$ cat src/rtl/bist_session_launcher.sv
// ----------------------------------------------------------------------------
// bist_session_launcher
//
// Initiator side of a BIST start/end handshake. A request from test-access
// logic launches a batch of back-to-back BIST sessions. Each session gets a
// one-cycle bist_start pulse, then waits for a rising edge on bist_end. A
// session whose bist_end edge does not arrive within TIMEOUT cycles ends the
// whole batch. The block reports one aggregate verdict per batch.
//
// Parameters
//    CNT_W       width of num_runs and fail_count
//    TMO_W       width of the per-session timeout counter
//    TIMEOUT     WAIT cycles allowed before a session is declared failed
//                (1 .. 2**TMO_W-1)
//    GAP_CYCLES  idle cycles with bist_start low between sessions (>= 1)
//
// Ports
//    clock        in   single clock, rising edge
//    reset        in   asynchronous, active-high
//    req          in   start a batch; only looked at while idle
//    num_runs     in   number of sessions; captured when req is accepted
//    bist_start   out  one-cycle pulse per session to the BIST controller
//    bist_end     in   completion level from the controller (rising edge counts)
//    pass_nfail   in   controller verdict, sampled in the completion cycle
//    busy         out  high from req acceptance until done
//    done         out  one-cycle pulse at batch end
//    all_pass     out  1 = no failed session and no timeout in the last batch
//    fail_count   out  failed sessions in the batch (a timeout counts as one)
//    timeout_err  out  sticky: a session timed out; cleared on the next batch
// ----------------------------------------------------------------------------
module bist_session_launcher #(
   parameter int CNT_W      = 8,
   parameter int TMO_W      = 16,
   parameter int TIMEOUT    = 5000,
   parameter int GAP_CYCLES = 2
) (
   input  logic             clock,
   input  logic             reset,
   input  logic             req,
   input  logic [CNT_W-1:0] num_runs,
   output logic             bist_start,
   input  logic             bist_end,
   input  logic             pass_nfail,
   output logic             busy,
   output logic             done,
   output logic             all_pass,
   output logic [CNT_W-1:0] fail_count,
   output logic             timeout_err
);

   localparam int GAP_W = (GAP_CYCLES > 1) ? $clog2(GAP_CYCLES) : 1;
   localparam logic [TMO_W-1:0] TMO_LAST = TMO_W'(TIMEOUT - 1);
   localparam logic [GAP_W-1:0] GAP_LAST = GAP_W'(GAP_CYCLES - 1);

   typedef enum logic [2:0] {
      IDLE,
      LAUNCH,
      WAIT,
      GAP,
      FINISH
   } state_t;

   state_t           state;
   logic [CNT_W-1:0] runs_left;
   logic [TMO_W-1:0] tmo_cnt;
   logic [GAP_W-1:0] gap_cnt;
   logic             end_q;
   logic             completion;

   // Only a fresh 0->1 transition of bist_end finishes a session, so a level
   // left high by the previous session is never mistaken for completion.
   assign completion = bist_end & ~end_q;

   always_ff @(posedge clock or posedge reset) begin
      if (reset) begin
         state       <= IDLE;
         runs_left   <= '0;
         tmo_cnt     <= '0;
         gap_cnt     <= '0;
         end_q       <= 1'b0;
         bist_start  <= 1'b0;
         busy        <= 1'b0;
         done        <= 1'b0;
         all_pass    <= 1'b1;
         fail_count  <= '0;
         timeout_err <= 1'b0;
      end else begin
         end_q      <= bist_end;
         bist_start <= 1'b0;
         done       <= 1'b0;

         case (state)
            IDLE: begin
               if (req) begin
                  runs_left   <= num_runs;
                  fail_count  <= '0;
                  timeout_err <= 1'b0;
                  busy        <= 1'b1;
                  if (num_runs == '0) begin
                     state <= FINISH;
                  end else begin
                     // bist_start is registered, so it is raised on the
                     // transition into LAUNCH to be high during LAUNCH.
                     state      <= LAUNCH;
                     bist_start <= 1'b1;
                  end
               end
            end

            LAUNCH: begin
               tmo_cnt <= '0;
               state   <= WAIT;
            end

            WAIT: begin
               // Completion is checked first: it wins over a timeout that
               // would expire in the same cycle.
               if (completion) begin
                  if (!pass_nfail) begin
                     fail_count <= fail_count + 1'b1;
                  end
                  runs_left <= runs_left - 1'b1;
                  if (runs_left == CNT_W'(1)) begin
                     state <= FINISH;
                  end else begin
                     gap_cnt <= '0;
                     state   <= GAP;
                  end
               end else if (tmo_cnt == TMO_LAST) begin
                  // The hung session counts as a failure and the rest of the
                  // batch is abandoned.
                  fail_count  <= fail_count + 1'b1;
                  timeout_err <= 1'b1;
                  state       <= FINISH;
               end else begin
                  tmo_cnt <= tmo_cnt + 1'b1;
               end
            end

            GAP: begin
               if (gap_cnt == GAP_LAST) begin
                  state      <= LAUNCH;
                  bist_start <= 1'b1;
               end else begin
                  gap_cnt <= gap_cnt + 1'b1;
               end
            end

            FINISH: begin
               done     <= 1'b1;
               busy     <= 1'b0;
               all_pass <= (fail_count == '0) && !timeout_err;
               state    <= IDLE;
            end

            default: state <= IDLE;
         endcase
      end
   end

endmodule
$ cat config.mk
export PLATFORM = asap7
export DESIGN_NAME = bist_session_launcher
export DESIGN_NICKNAME = d
export VERILOG_FILES = /design/src/rtl/bist_session_launcher.sv
export SDC_FILE = /design/constraint.sdc
export NUM_CORES = 1
export LEC_CHECK = 0
export BUFFER_PORTS_ARGS = -buffer_cell BUFx4_ASAP7_75t_R
export CAP_MARGIN = 20
export CORE_AREA = 3 3 11.2 12.2
export CORNER = BC
export DETAILED_ROUTE_END_ITERATION = 10
export DIE_AREA = 0 0 14.2 15.2
export GPL_TIMING_DRIVEN = 0
export PLACE_DENSITY = 0.76
export SLEW_MARGIN = 20
export SYNTH_ARGS = -nofsm -noshare
export SYNTH_HDL_FRONTEND = slang
export SYNTH_SLANG_ARGS = --single-unit
$ cat constraint.sdc
# times in ps, capacitances in fF
create_clock -name clock -period 210 [get_ports clock]
set_input_delay 42 -clock clock [delete_from_list [all_inputs] [get_ports clock]]
set_output_delay 42 -clock clock [all_outputs]
set_load 0.5 [all_outputs]
==> results of run 1 <==
routing by layer:
| metal | vias to the layer above | wire length, µm |
|---|---|---|
| M7 | - | 0 |
| M6 | 0 | 0 |
| M5 | 0 | 13 |
| M4 | 17 | 92 |
| M3 | 174 | 387 |
| M2 | 1664 | 297 |
| M1 | 1131 | - |
cells in the mapped netlist, types with 3 or more instances:
| cell | count | share of area [%] |
|---|---|---|
| NAND3x1 | 3 | 1.3 |
| OR3x1 | 15 | 3.4 |
| OR4x2 | 3 | 0.91 |
| AO32x1 | 3 | 0.91 |
| OA31x2 | 4 | 2.3 |
| BUFx2 | 9 | 1.7 |
| AO21x1 | 18 | 4.1 |
| NOR2x1 | 12 | 2.7 |
| DFFASRHQNx1 | 42 | 42 |
| OA21x2 | 14 | 3.7 |
| OR2x2 | 6 | 1.4 |
| OR5x1 | 7 | 2.1 |
| OAI21x1 | 9 | 2.7 |
| AND4x1 | 10 | 2.7 |
| OR4x1 | 6 | 1.6 |
| AO31x2 | 3 | 1.8 |
| OA211x2 | 7 | 2.1 |
| INVx1 | 36 | 4.1 |
| AND3x1 | 19 | 4.3 |
| OAI22x1 | 7 | 2.7 |
| AOI21x1 | 7 | 2.1 |
| NAND2x1 | 9 | 2.1 |
| AND2x2 | 8 | 1.8 |
kinds of logic (layout without fill, tap and decap cells):
group	Yosys count	in the layout	synth area share, %
AOI/OAI and AO/OA	79	79	25.1
xor gates and xnor gates	1	1	0.419
buffers and inverters	48	102	6.59
DFF	42	42	41.6
other	1	42	0.114
and+or+nand+nor	103	103	26.1
final cells by class:
cell class | count | area, µm² | share of cell area [%]
multi-input combinational | 183 | 19.9 | 41.7
tie | 42 | 1.84 | 3.85
timing repair buffer | 46 | 4.62 | 9.68
tap | 66 | 1.92 | 4.03
buffer | 12 | 1.09 | 2.29
clock buffer | 8 | 0.846 | 1.77
sequential | 42 | 15.9 | 33.3
inverter | 36 | 1.59 | 3.33
power by group through the flow:
stage          clock [mW]  combinational (mW)  sequential, mW
2_1_floorplan           0               0.706           0.442
3_3_place_gp            0               0.818           0.453
3_5_place_dp            0               0.823           0.454
4_1_cts             0.191               0.898           0.435
5_1_grt             0.201               0.975           0.443
6_report            0.189               0.934           0.436
state kept, by name (all words and copies together), names as in the netlist:
signal	count
all_pass	1
bist_start	1
busy	1
done	1
end_q	1
fail_count	8
gap_cnt	1
runs_left	8
state	3
timeout_err	1
tmo_cnt	16
cells in the final DEF, fill, tap and decap left out, types with 8 or more instances in the layout:
| cell | netlist | routed |
|---|---|---|
| BUFx3 | 2 | 20 |
| AND3x1 | 19 | 18 |
| INVx1 | 36 | 35 |
| OR3x1 | 15 | 15 |
| BUFx2 | 9 | 13 |
| OA21x2 | 14 | 14 |
| AO21x1 | 18 | 18 |
| TIEHIx1 | 1 | 42 |
| NOR2x1 | 12 | 12 |
| BUFx4 | 0 | 25 |
| DFFASRHQNx1 | 42 | 42 |
| OAI21x1 | 9 | 9 |
| AND4x1 | 10 | 10 |
| NAND2x1 | 9 | 9 |
| AND2x2 | 8 | 8 |
worst reg2reg max path, stage by stage (launching register included):
cell and delay, ps:
DFFASRHQNx1 49, BUFx3 18, AND3x1 17, AND5x1 34, AO31x2 23, BUFx3 15, OA211x2 24, AO31x2 18
worst min path at each step:
stage                             to  startpoint  slack, ps
after floorplan                end_q    bist_end         32
after global placement    bist_start     gap_cnt         40
after detailed placement  bist_start     gap_cnt         39
after CTS                      end_q    bist_end          4
after global routing           end_q    bist_end          1
final                          end_q    bist_end          5
metrics by stage:
stage | util (%) | power [mW] | setup TNS, ps
global placement | 61.5 | 1.27 | -112
global route | 65.7 | 1.62 | -14.3
finish | 65.7 | 1.56 | 0
CTS | 65.0 | 1.52 | 0
floorplan | - | 1.15 | -14.8
detailed placement | 62.0 | 1.28 | -119
repair_timing:
item,4_1_cts,5_1_grt
pin swaps,3,9
endpoints found under the setup margin,16,9
gates resized for setup,3,4
setup buffers,14,5
==> metrics.txt, run 1 <==
first-iteration detailed-routing DRC count 101; CTS H-tree depth 2; gpl congestion 0.560; setup slack after layout 1.30 ps; Reg clk slew, reported paths 27 ps; CTS buffer count 5; synth unique cells 36; first-pass GRT wire length 1300 µm; PwrDens 32700 mW/mm²; Placed Area 45.0 µm²; Hold Path Stages 1; pin count of the biggest net entering global routing 18; die area 216 µm²; reg2reg end state[0]; CTS tree built; layer with the highest usage M2; ys flop type DFFASRHQNx1; kind of cell adding the most delay to the critical path compound AO/OA/AOI/OAI gates; crit end category flop; Leak 25.1 nW; Critical Path Stages 7; CP max stage cell DFFASRHQNx1; fin. max-slew vios 0; share of power burned in registers 28.0%; drt pass-1 iters 3; Die Span X 14.2 µm; Detailed Route WL 790 µm; required time of the critical path 237 ps; grt ovf 0; Synth async-reset ratio 100%; worst setup path startpoint tmo_cnt[3]; Critical Path End state[0]; number of global-route vias before repair 2710; Pint 895 µW; Clk pwr share 12.1%; reg2reg path depth 7; count of buffers from port buffering 25; syn avg cell area 0.140 µm²; Hold WC Path Type primary input to flop; design area 47.7 µm²; WHS 4.88 ps; final layout net count 381; M3 Resource Use GR 8.81%; # setup viols final 0; via count 2986; DR WL/cell 1.82 µm; Switching Power 664 µW; final period utilization 99.4%; Switching Fraction 42.6%; Yosys warning count 1; register area share after synthesis 41.6%; area of the mapped netlist 38.3 µm²; Max Clk Rate 4790 MHz; Max stage delay on crit path 49 ps; post-detail-place hpwl 594 µm; final hold violation count 0; Least-Margin Pin Slew 107 ps; DP Cell Count 408; Cells after Synth 274; Worst EP arrival 236 ps; Starting Density 52.7%; total track usage 4.53%; combinational share of power 59.9%; post-route minimum period 209 ps; critical-path maximum fanout 3; layout cell share with drive strength beyond 1 32.8%; grt M4 use 1.93%; Post-CTS Hold Fix Bufs 0; Slew HR 66.7%; non-filler cells, final 435; I/O pins 26; CTS Root Cell BUFx2; worst-skew pair later-pin latency 40 ps; core area 72.7 µm²; Chip Height 15.2 µm; status complete, no violations; clock sink count 42; Routed Antenna Nets 0; Max Cap Viol 0; FF+latch count, synth 42; Via-to-Cell Ratio 6.86; Worst Setup Path Type flop to flop; Critical R2R Launch tmo_cnt[3]; ANT cells 0; dpl ws -19.5 ps; Buffers & Inverters on Critical Path 2; Setup Skew 4.05 ps; Syn-to-layout area delta 24.8%; RSZ-0062 raised after global routing yes; Peak VDD IR 0.00756 V; GR Layer Usage M2 10.4%; startpoint class of the critical path flop; CTS max path bufs 2; Fill cells 385; placement row count 33; Reg2Reg Setup Slack 1 ps; # DRC 0; CP Cell Sequence BUFx3 > AND3x1 > AND5x1 > AO31x2 > BUFx3 > OA211x2 > AO31x2
Power figures use the tool's default switching activity.
==> run 2, diff against run 1 <==
--- a/config.mk
+++ b/config.mk
@@ -5,14 +5,14 @@
 export SDC_FILE = /design/constraint.sdc
 export NUM_CORES = 1
 export LEC_CHECK = 0
+export ABC_AREA = 1
 export BUFFER_PORTS_ARGS = -buffer_cell BUFx4_ASAP7_75t_R
-export CAP_MARGIN = 20
-export CORE_AREA = 3 3 11.2 12.2
+export CORE_AREA = 3 3 11.5 12.5
 export CORNER = BC
 export DETAILED_ROUTE_END_ITERATION = 10
-export DIE_AREA = 0 0 14.2 15.2
+export DIE_AREA = 0 0 14.5 15.5
 export GPL_TIMING_DRIVEN = 0
-export PLACE_DENSITY = 0.76
+export PLACE_DENSITY = 0.77
 export SLEW_MARGIN = 20
 export SYNTH_ARGS = -nofsm -noshare
 export SYNTH_HDL_FRONTEND = slang
==> metrics.txt, run 2 <==
status complete, no violations (unchanged); share of power burned in registers 26.2% (was 28.0%); Leak 26.9 nW (was 25.1 nW); Largest Register tmo_cnt (unchanged); post-detail-place hpwl 616 µm (was 594 µm); startpoint class of the critical path flop (unchanged); CTS buffer count 5 (unchanged); area of the mapped netlist 42.0 µm² (was 38.3 µm²); final period utilization 95.2% (was 99.4%); Via-to-Cell Ratio 6.10 (was 6.86); ANT cells 0 (unchanged); Pint 819 µW (was 895 µW); clock sink count 42 (unchanged); CTS tree built (unchanged); CTS Root Cell BUFx2 (unchanged); die area 225 µm² (was 216 µm²); Clk pwr share 13.3% (was 12.1%); Placed Area 48.7 µm² (was 45.0 µm²); Setup Skew 5.02 ps (was 4.05 ps); commonest cells after routing, fill and taps aside NAND2x1, DFFASRHQNx1, TIEHIx1 (was DFFASRHQNx1, TIEHIx1, INVx1); combinational share of power 60.5% (was 59.9%); synth top area cells DFFASRHQNx1, NAND2x1, NOR2x1, OAI21x1, OAI22x1 (was DFFASRHQNx1, AND3x1, AO21x1, INVx1, OA21x2); # setup viols final 0 (unchanged); gpl congestion 0.527 (was 0.560); Slew HR 72.0% (was 66.7%); fin. max-slew vios 0 (unchanged); DP Cell Count 451 (was 408); # DRC 0 (unchanged); Detailed Route WL 759 µm (was 790 µm); first-pass GRT wire length 1280 µm (was 1300 µm); I/O pins 26 (unchanged); core area 77.3 µm² (was 72.7 µm²); via count 2873 (was 2986); ys flop type DFFASRHQNx1 (unchanged); grt ovf 0 (unchanged); synth unique cells 31 (was 36); crit end category flop (unchanged); Routed Antenna Nets 0 (unchanged); WHS 3.90 ps (was 4.88 ps); Chip Height 15.5 µm (was 15.2 µm); required time of the critical path 238 ps (was 237 ps); post-route minimum period 200 ps (was 209 ps); critical-path maximum fanout 5 (was 3); final layout net count 415 (was 381); number of global-route vias before repair 2756 (was 2710); Util after Layout 66.0% (was 65.7%); Post-CTS Hold Fix Bufs 0 (unchanged); Synth area leader DFFASRHQNx1 (unchanged); biggest regs tmo_cnt: 16 flops, fail_count: 8 flops, runs_left: 8 flops (unchanged); Switching Power 704 µW (was 664 µW); register area share after synthesis 37.9% (was 41.6%); PwrDens 29800 mW/mm² (was 32700 mW/mm²); dpl ws -16.1 ps (was -19.5 ps); Synth async-reset ratio 100% (unchanged); Least-Margin Pin Slew 89.6 ps (was 107 ps); top cell type's share of synthesized area 37.9% (was 41.6%); non-filler cells, final 471 (was 435); most common library cells after synthesis NAND2x1, DFFASRHQNx1, NOR2x1 (was DFFASRHQNx1, INVx1, AND3x1); Hold WC Path Type primary input to flop (unchanged); placement row count 34 (was 33); CTS max path bufs 2 (unchanged); final hold violation count 0 (unchanged); Switching Fraction 46.2% (was 42.6%); Worst EP arrival 228 ps (was 236 ps); Die Span X 14.5 µm (was 14.2 µm); setup slack after layout 10.0 ps (was 1.30 ps); commonest non-fill, non-tap cell in the layout NAND2x1; Max Cap Viol 0 (unchanged); max reg flops 16 (unchanged); design area 51.1 µm² (was 47.7 µm²); DR WL/cell 1.61 µm (was 1.82 µm); CTS H-tree depth 2 (unchanged); Yosys warning count 1 (unchanged); Cells after Synth 315 (was 274); RSZ-0062 raised after global routing no (was yes); Max Clk Rate 5000 MHz (was 4790 MHz); count of buffers from port buffering 25 (unchanged); syn avg cell area 0.133 µm² (was 0.140 µm²); first-iteration detailed-routing DRC count 47 (was 101); FF+latch count, synth 42 (unchanged); drt pass-1 iters 4 (was 3); Peak VDD IR 0.00697 V (was 0.00756 V); Worst Setup Path Type flop to flop (unchanged); cell with the most instances after synthesis NAND2x1 (was DFFASRHQNx1); layout cell share with drive strength beyond 1 26.1% (was 32.8%); worst-skew pair later-pin latency 41 ps (was 40 ps); Syn-to-layout area delta 21.7% (was 24.8%); Starting Density 54.3% (was 52.7%); total track usage 4.23% (was 4.53%); Reg clk slew, reported paths 30 ps (was 27 ps); pin count of the biggest net entering global routing 18 (unchanged)
[run 2: changes by cell type after synthesis, moves of 6 or more]
| cell | delta |
|---|---|
| OA211x2 | -7 |
| OAI21x1 | +16 |
| NOR2x1 | +29 |
| NAND2x1 | +44 |
| AO21x1 | -7 |
| BUFx2 | -6 |
| AND3x1 | -8 |
| OR3x1 | -13 |
| OA21x2 | -7 |
| AND4x1 | -9 |
| XOR2x2 | +8 |
[run 2: power by group through the flow]
stage               combinational, mW  clock (mW)  sequential, mW
floorplan                       0.698           0           0.409
detailed placement              0.804           0           0.418
global route                    0.967       0.215           0.404
CTS                             0.894       0.205           0.399
finish                          0.922       0.202           0.399
global placement                0.795           0           0.416
[run 2: metrics by stage]
stage	TNS, ps	power, mW
final	0	1.52
after global routing	0	1.59
after CTS	0	1.50
after detailed placement	-169	1.22
after global placement	-161	1.21
after floorplan	0	1.11
[run 2: cell type report]
cell class | instances | area, µm²
Tap cell | 68 | 1.98
Timing Repair Buffer | 39 | 4.21
Sequential cell | 42 | 15.9
Buffer | 11 | 1.11
Inverter | 42 | 1.95
Multi-Input combinational cell | 219 | 23.2
Fill cell | 439 | 26.3
Clock inverter | 1 | 0.0729
Clock buffer | 7 | 0.831
Tie cell | 42 | 1.84
[run 2: final timing paths]
path	startpoint	to	slack [ps]	cells past startpoint
max	fail_count[0]	fail_count[7]	10	8
min	bist_end	end_q	4	1
max reg2reg	fail_count[0]	fail_count[7]	10	8
min reg2reg	timeout_err	timeout_err	41	1
max in group asynchronous	reset	all_pass	96	4
min in group asynchronous	reset	runs_left[1]	21	2
[run 2: routing by layer]
metal	vias up	GRT usage [%]	wire, µm
M6	0	0	0
M7	-	0	0
M1	1142	-	-
M4	28	0.942	35
M5	0	1.67	36
M3	110	8.79	391
M2	1593	9.00	295
[run 2: logic make-up after synthesis]
family / Yosys count / synth area share (%)
other cells: 1 / 0.104
simple gates: 140 / 31.4
buf+inv: 53 / 7.19
flops: 42 / 37.9
compound gates: 68 / 19.1
xor+xnor: 11 / 4.20
[run 2: what timing repair did]
action | in CTS | in global routing
gates resized for setup | 0 | 5
gates cloned | 0 | 0
setup endpoints to repair | 25 | 10
pin swaps | 2 | 1
setup buffers | 10 | 2
[run 2: critical path: stages, from the launching register on]
cell         delay [ps]
DFFASRHQNx1          62
NOR2x1               23
NAND2x1              21
NOR2x1               21
NAND2x1              19
NOR2x1               11
NOR2x1               10
OAI21x1               8
NAND2x1              10
==> run 3, diff against run 2 <==
==> constraint.sdc (replaced) <==
# times in ps, capacitances in fF
create_clock -name clock -period 180 [get_ports clock]
set_input_delay 36 -clock clock [delete_from_list [all_inputs] [get_ports clock]]
set_output_delay 36 -clock clock [all_outputs]
set_load 0.5 [all_outputs]
==> metrics.txt, run 3 (synthesis gave the netlist of run 2 again) <==
status complete, but fails checks (was complete, no violations); failing checks setup timing; CTS max path bufs 2 (unchanged); I/O pins 26 (unchanged); number of global-route vias before repair 2916 (was 2756); Least-Margin Pin Slew 91.4 ps (was 89.6 ps); fin. max-slew vios 0 (unchanged); Largest Register tmo_cnt (unchanged); die area 225 µm² (unchanged); Routed Antenna Nets 0 (unchanged); Critical R2R Launch tmo_cnt[2] (was fail_count[0]); Die Span X 14.5 µm (unchanged); Leak 34.7 nW (was 26.9 nW); via count 3152 (was 2873); core area 77.3 µm² (unchanged); Max stage delay on crit path 50 ps (was 62 ps); first-pass GRT wire length 1390 µm (was 1280 µm); crit end category flop (unchanged); post-route minimum period 193 ps (was 200 ps); required time of the critical path 210 ps (was 238 ps); max reg flops 16 (unchanged); Reg clk slew, reported paths 30 ps (about the same); Setup TNS Final -136 ps (was 0 ps); CP Cell Sequence INVx2 > NAND2x1 > NOR2x1 > NAND2x1 > OAI21x1 > BUFx3 > NAND2x2 > BUFx6f > NAND2x2 > OAI21x1 (was NOR2x1 > NAND2x1 > NOR2x1 > NAND2x1 > NOR2x1 > NOR2x1 > OAI21x1 > NAND2x1); Syn-to-layout area delta 35.2% (was 21.7%); biggest regs tmo_cnt: 16 flops, fail_count: 8 flops, runs_left: 8 flops (unchanged); # DRC 0 (unchanged); Via-to-Cell Ratio 6.04 (was 6.10); CTS H-tree depth 2 (unchanged); commonest cells after routing, fill and taps aside BUFx3, NAND2x1, DFFASRHQNx1, TIEHIx1, NOR2x1 (was NAND2x1, DFFASRHQNx1, TIEHIx1); placement row count 34 (unchanged); commonest non-fill, non-tap cell in the layout BUFx3 (was NAND2x1); startpoint class of the critical path flop (unchanged); Buffers & Inverters on Critical Path 3 (was 0); CTS buffer count 5 (unchanged); final layout net count 466 (was 415); kind of cell adding the most delay to the critical path simple AND/OR/NAND/NOR gates (unchanged); ANT cells 0 (unchanged); worst-skew pair later-pin latency 41 ps (about the same); critical-path maximum fanout 5 (unchanged); Chip Height 15.5 µm (unchanged); final period utilization 107% (was 95.2%); Worst Setup Path Type flop to flop (unchanged); CP max stage cell DFFASRHQNx1 (unchanged); Setup Skew 4.59 ps (was 5.02 ps); CTS Root Cell BUFx2 (unchanged); Detailed Route WL 883 µm (was 759 µm); dpl ws -41.5 ps (was -16.1 ps); PwrDens 35000 mW/mm² (was 29800 mW/mm²); final hold violation count 0 (unchanged); pin count of the biggest net entering global routing 18 (unchanged); clock sink count 42 (unchanged); Max Cap Viol 0 (unchanged); Starting Density 54.3% (unchanged); DR WL/cell 1.69 µm (was 1.61 µm); count of buffers from port buffering 25 (unchanged); HP Start bist_end (unchanged); worst setup path startpoint tmo_cnt[2] (was fail_count[0]); gpl congestion 0.529 (was 0.527); grt ovf 0 (unchanged); RSZ-0062 raised after global routing yes (was no); # setup viols final 24 (was 0); CTS tree built (unchanged); Peak VDD IR 0.00928 V (was 0.00697 V); total track usage 4.58% (was 4.23%); Final Power 1.99 mW (was 1.52 mW); drt pass-1 iters 4 (unchanged); layout cell share with drive strength beyond 1 39.2% (was 26.1%); Max Clk Rate 5190 MHz (was 5000 MHz); Worst EP arrival 223 ps (was 228 ps); Hold WC Path Type primary input to flop (unchanged); first-iteration detailed-routing DRC count 39 (was 47); Slew HR 71.4% (was 72.0%); setup slack after layout -12.5 ps (was 10.0 ps); post-detail-place hpwl 626 µm (was 616 µm)
==> run 3: layout make-up <==
| class | count | area (µm²) |
|---|---|---|
| Fill cell | 407 | 20.6 |
| Buffer | 10 | 1.15 |
| Inverter | 42 | 2.08 |
| Sequential cell | 42 | 15.9 |
| Tie cell | 42 | 1.84 |
| Clock buffer | 6 | 0.437 |
| Timing Repair Buffer | 91 | 9.10 |
| Clock inverter | 2 | 0.160 |
| Tap cell | 68 | 1.98 |
| Multi-Input combinational cell | 219 | 24.1 |
==> run 3: repair_timing <==
item	4_1_cts	5_1_grt
gates resized for setup	23	24
setup buffers	40	23
endpoints found under the hold margin	1	0
hold buffers	1	0
gates cloned	1	0
pin swaps	16	31
setup endpoints to repair	36	37
==> run 3: worst paths after layout <==
kind                            depth (start not counted)  slack (ps)          to
max in group asynchronous                               4          72    all_pass
worst min-delay path                                    2           8       end_q
worst max register to register                         10         -13  tmo_cnt[5]
worst min register to register                          1          40    all_pass
min in group asynchronous                               2          15  tmo_cnt[4]
worst max-delay path                                   10         -13  tmo_cnt[5]
==> run 3: through the flow <==
| stage | area [µm²] | utilization (%) | hold WS (ps) | cells |
|---|---|---|---|---|
| 2_1_floorplan | 43.8 | - | 26.0 | 356 |
| 3_3_place_gp | 48.4 | 62.6 | 38.2 | 449 |
| 3_5_place_dp | 48.8 | 63.0 | 39.5 | 451 |
| 4_1_cts | 54.1 | 69.9 | 7.39 | 501 |
| 5_1_grt | 56.7 | 73.4 | 5.34 | 522 |
| 6_report | 56.7 | 73.4 | 7.93 | 522 |
==> run 3: power by group <==
group / internal (mW) / switching (mW) / total (mW)
logic: 0.632 / 0.719 / 1.35
clock network: 0.0518 / 0.121 / 0.173
registers: 0.386 / 0.0758 / 0.462
total: 1.07 / 0.916 / 1.99
==> run 3: routing by layer <==
metal	global-route usage [%]	up-vias	routed length [µm]
M3	9.95	132	481
M5	1.49	0	32
M2	9.62	1750	324
M7	0	-	0
M1	-	1244	-
M6	0	0	0
M4	0.908	26	44
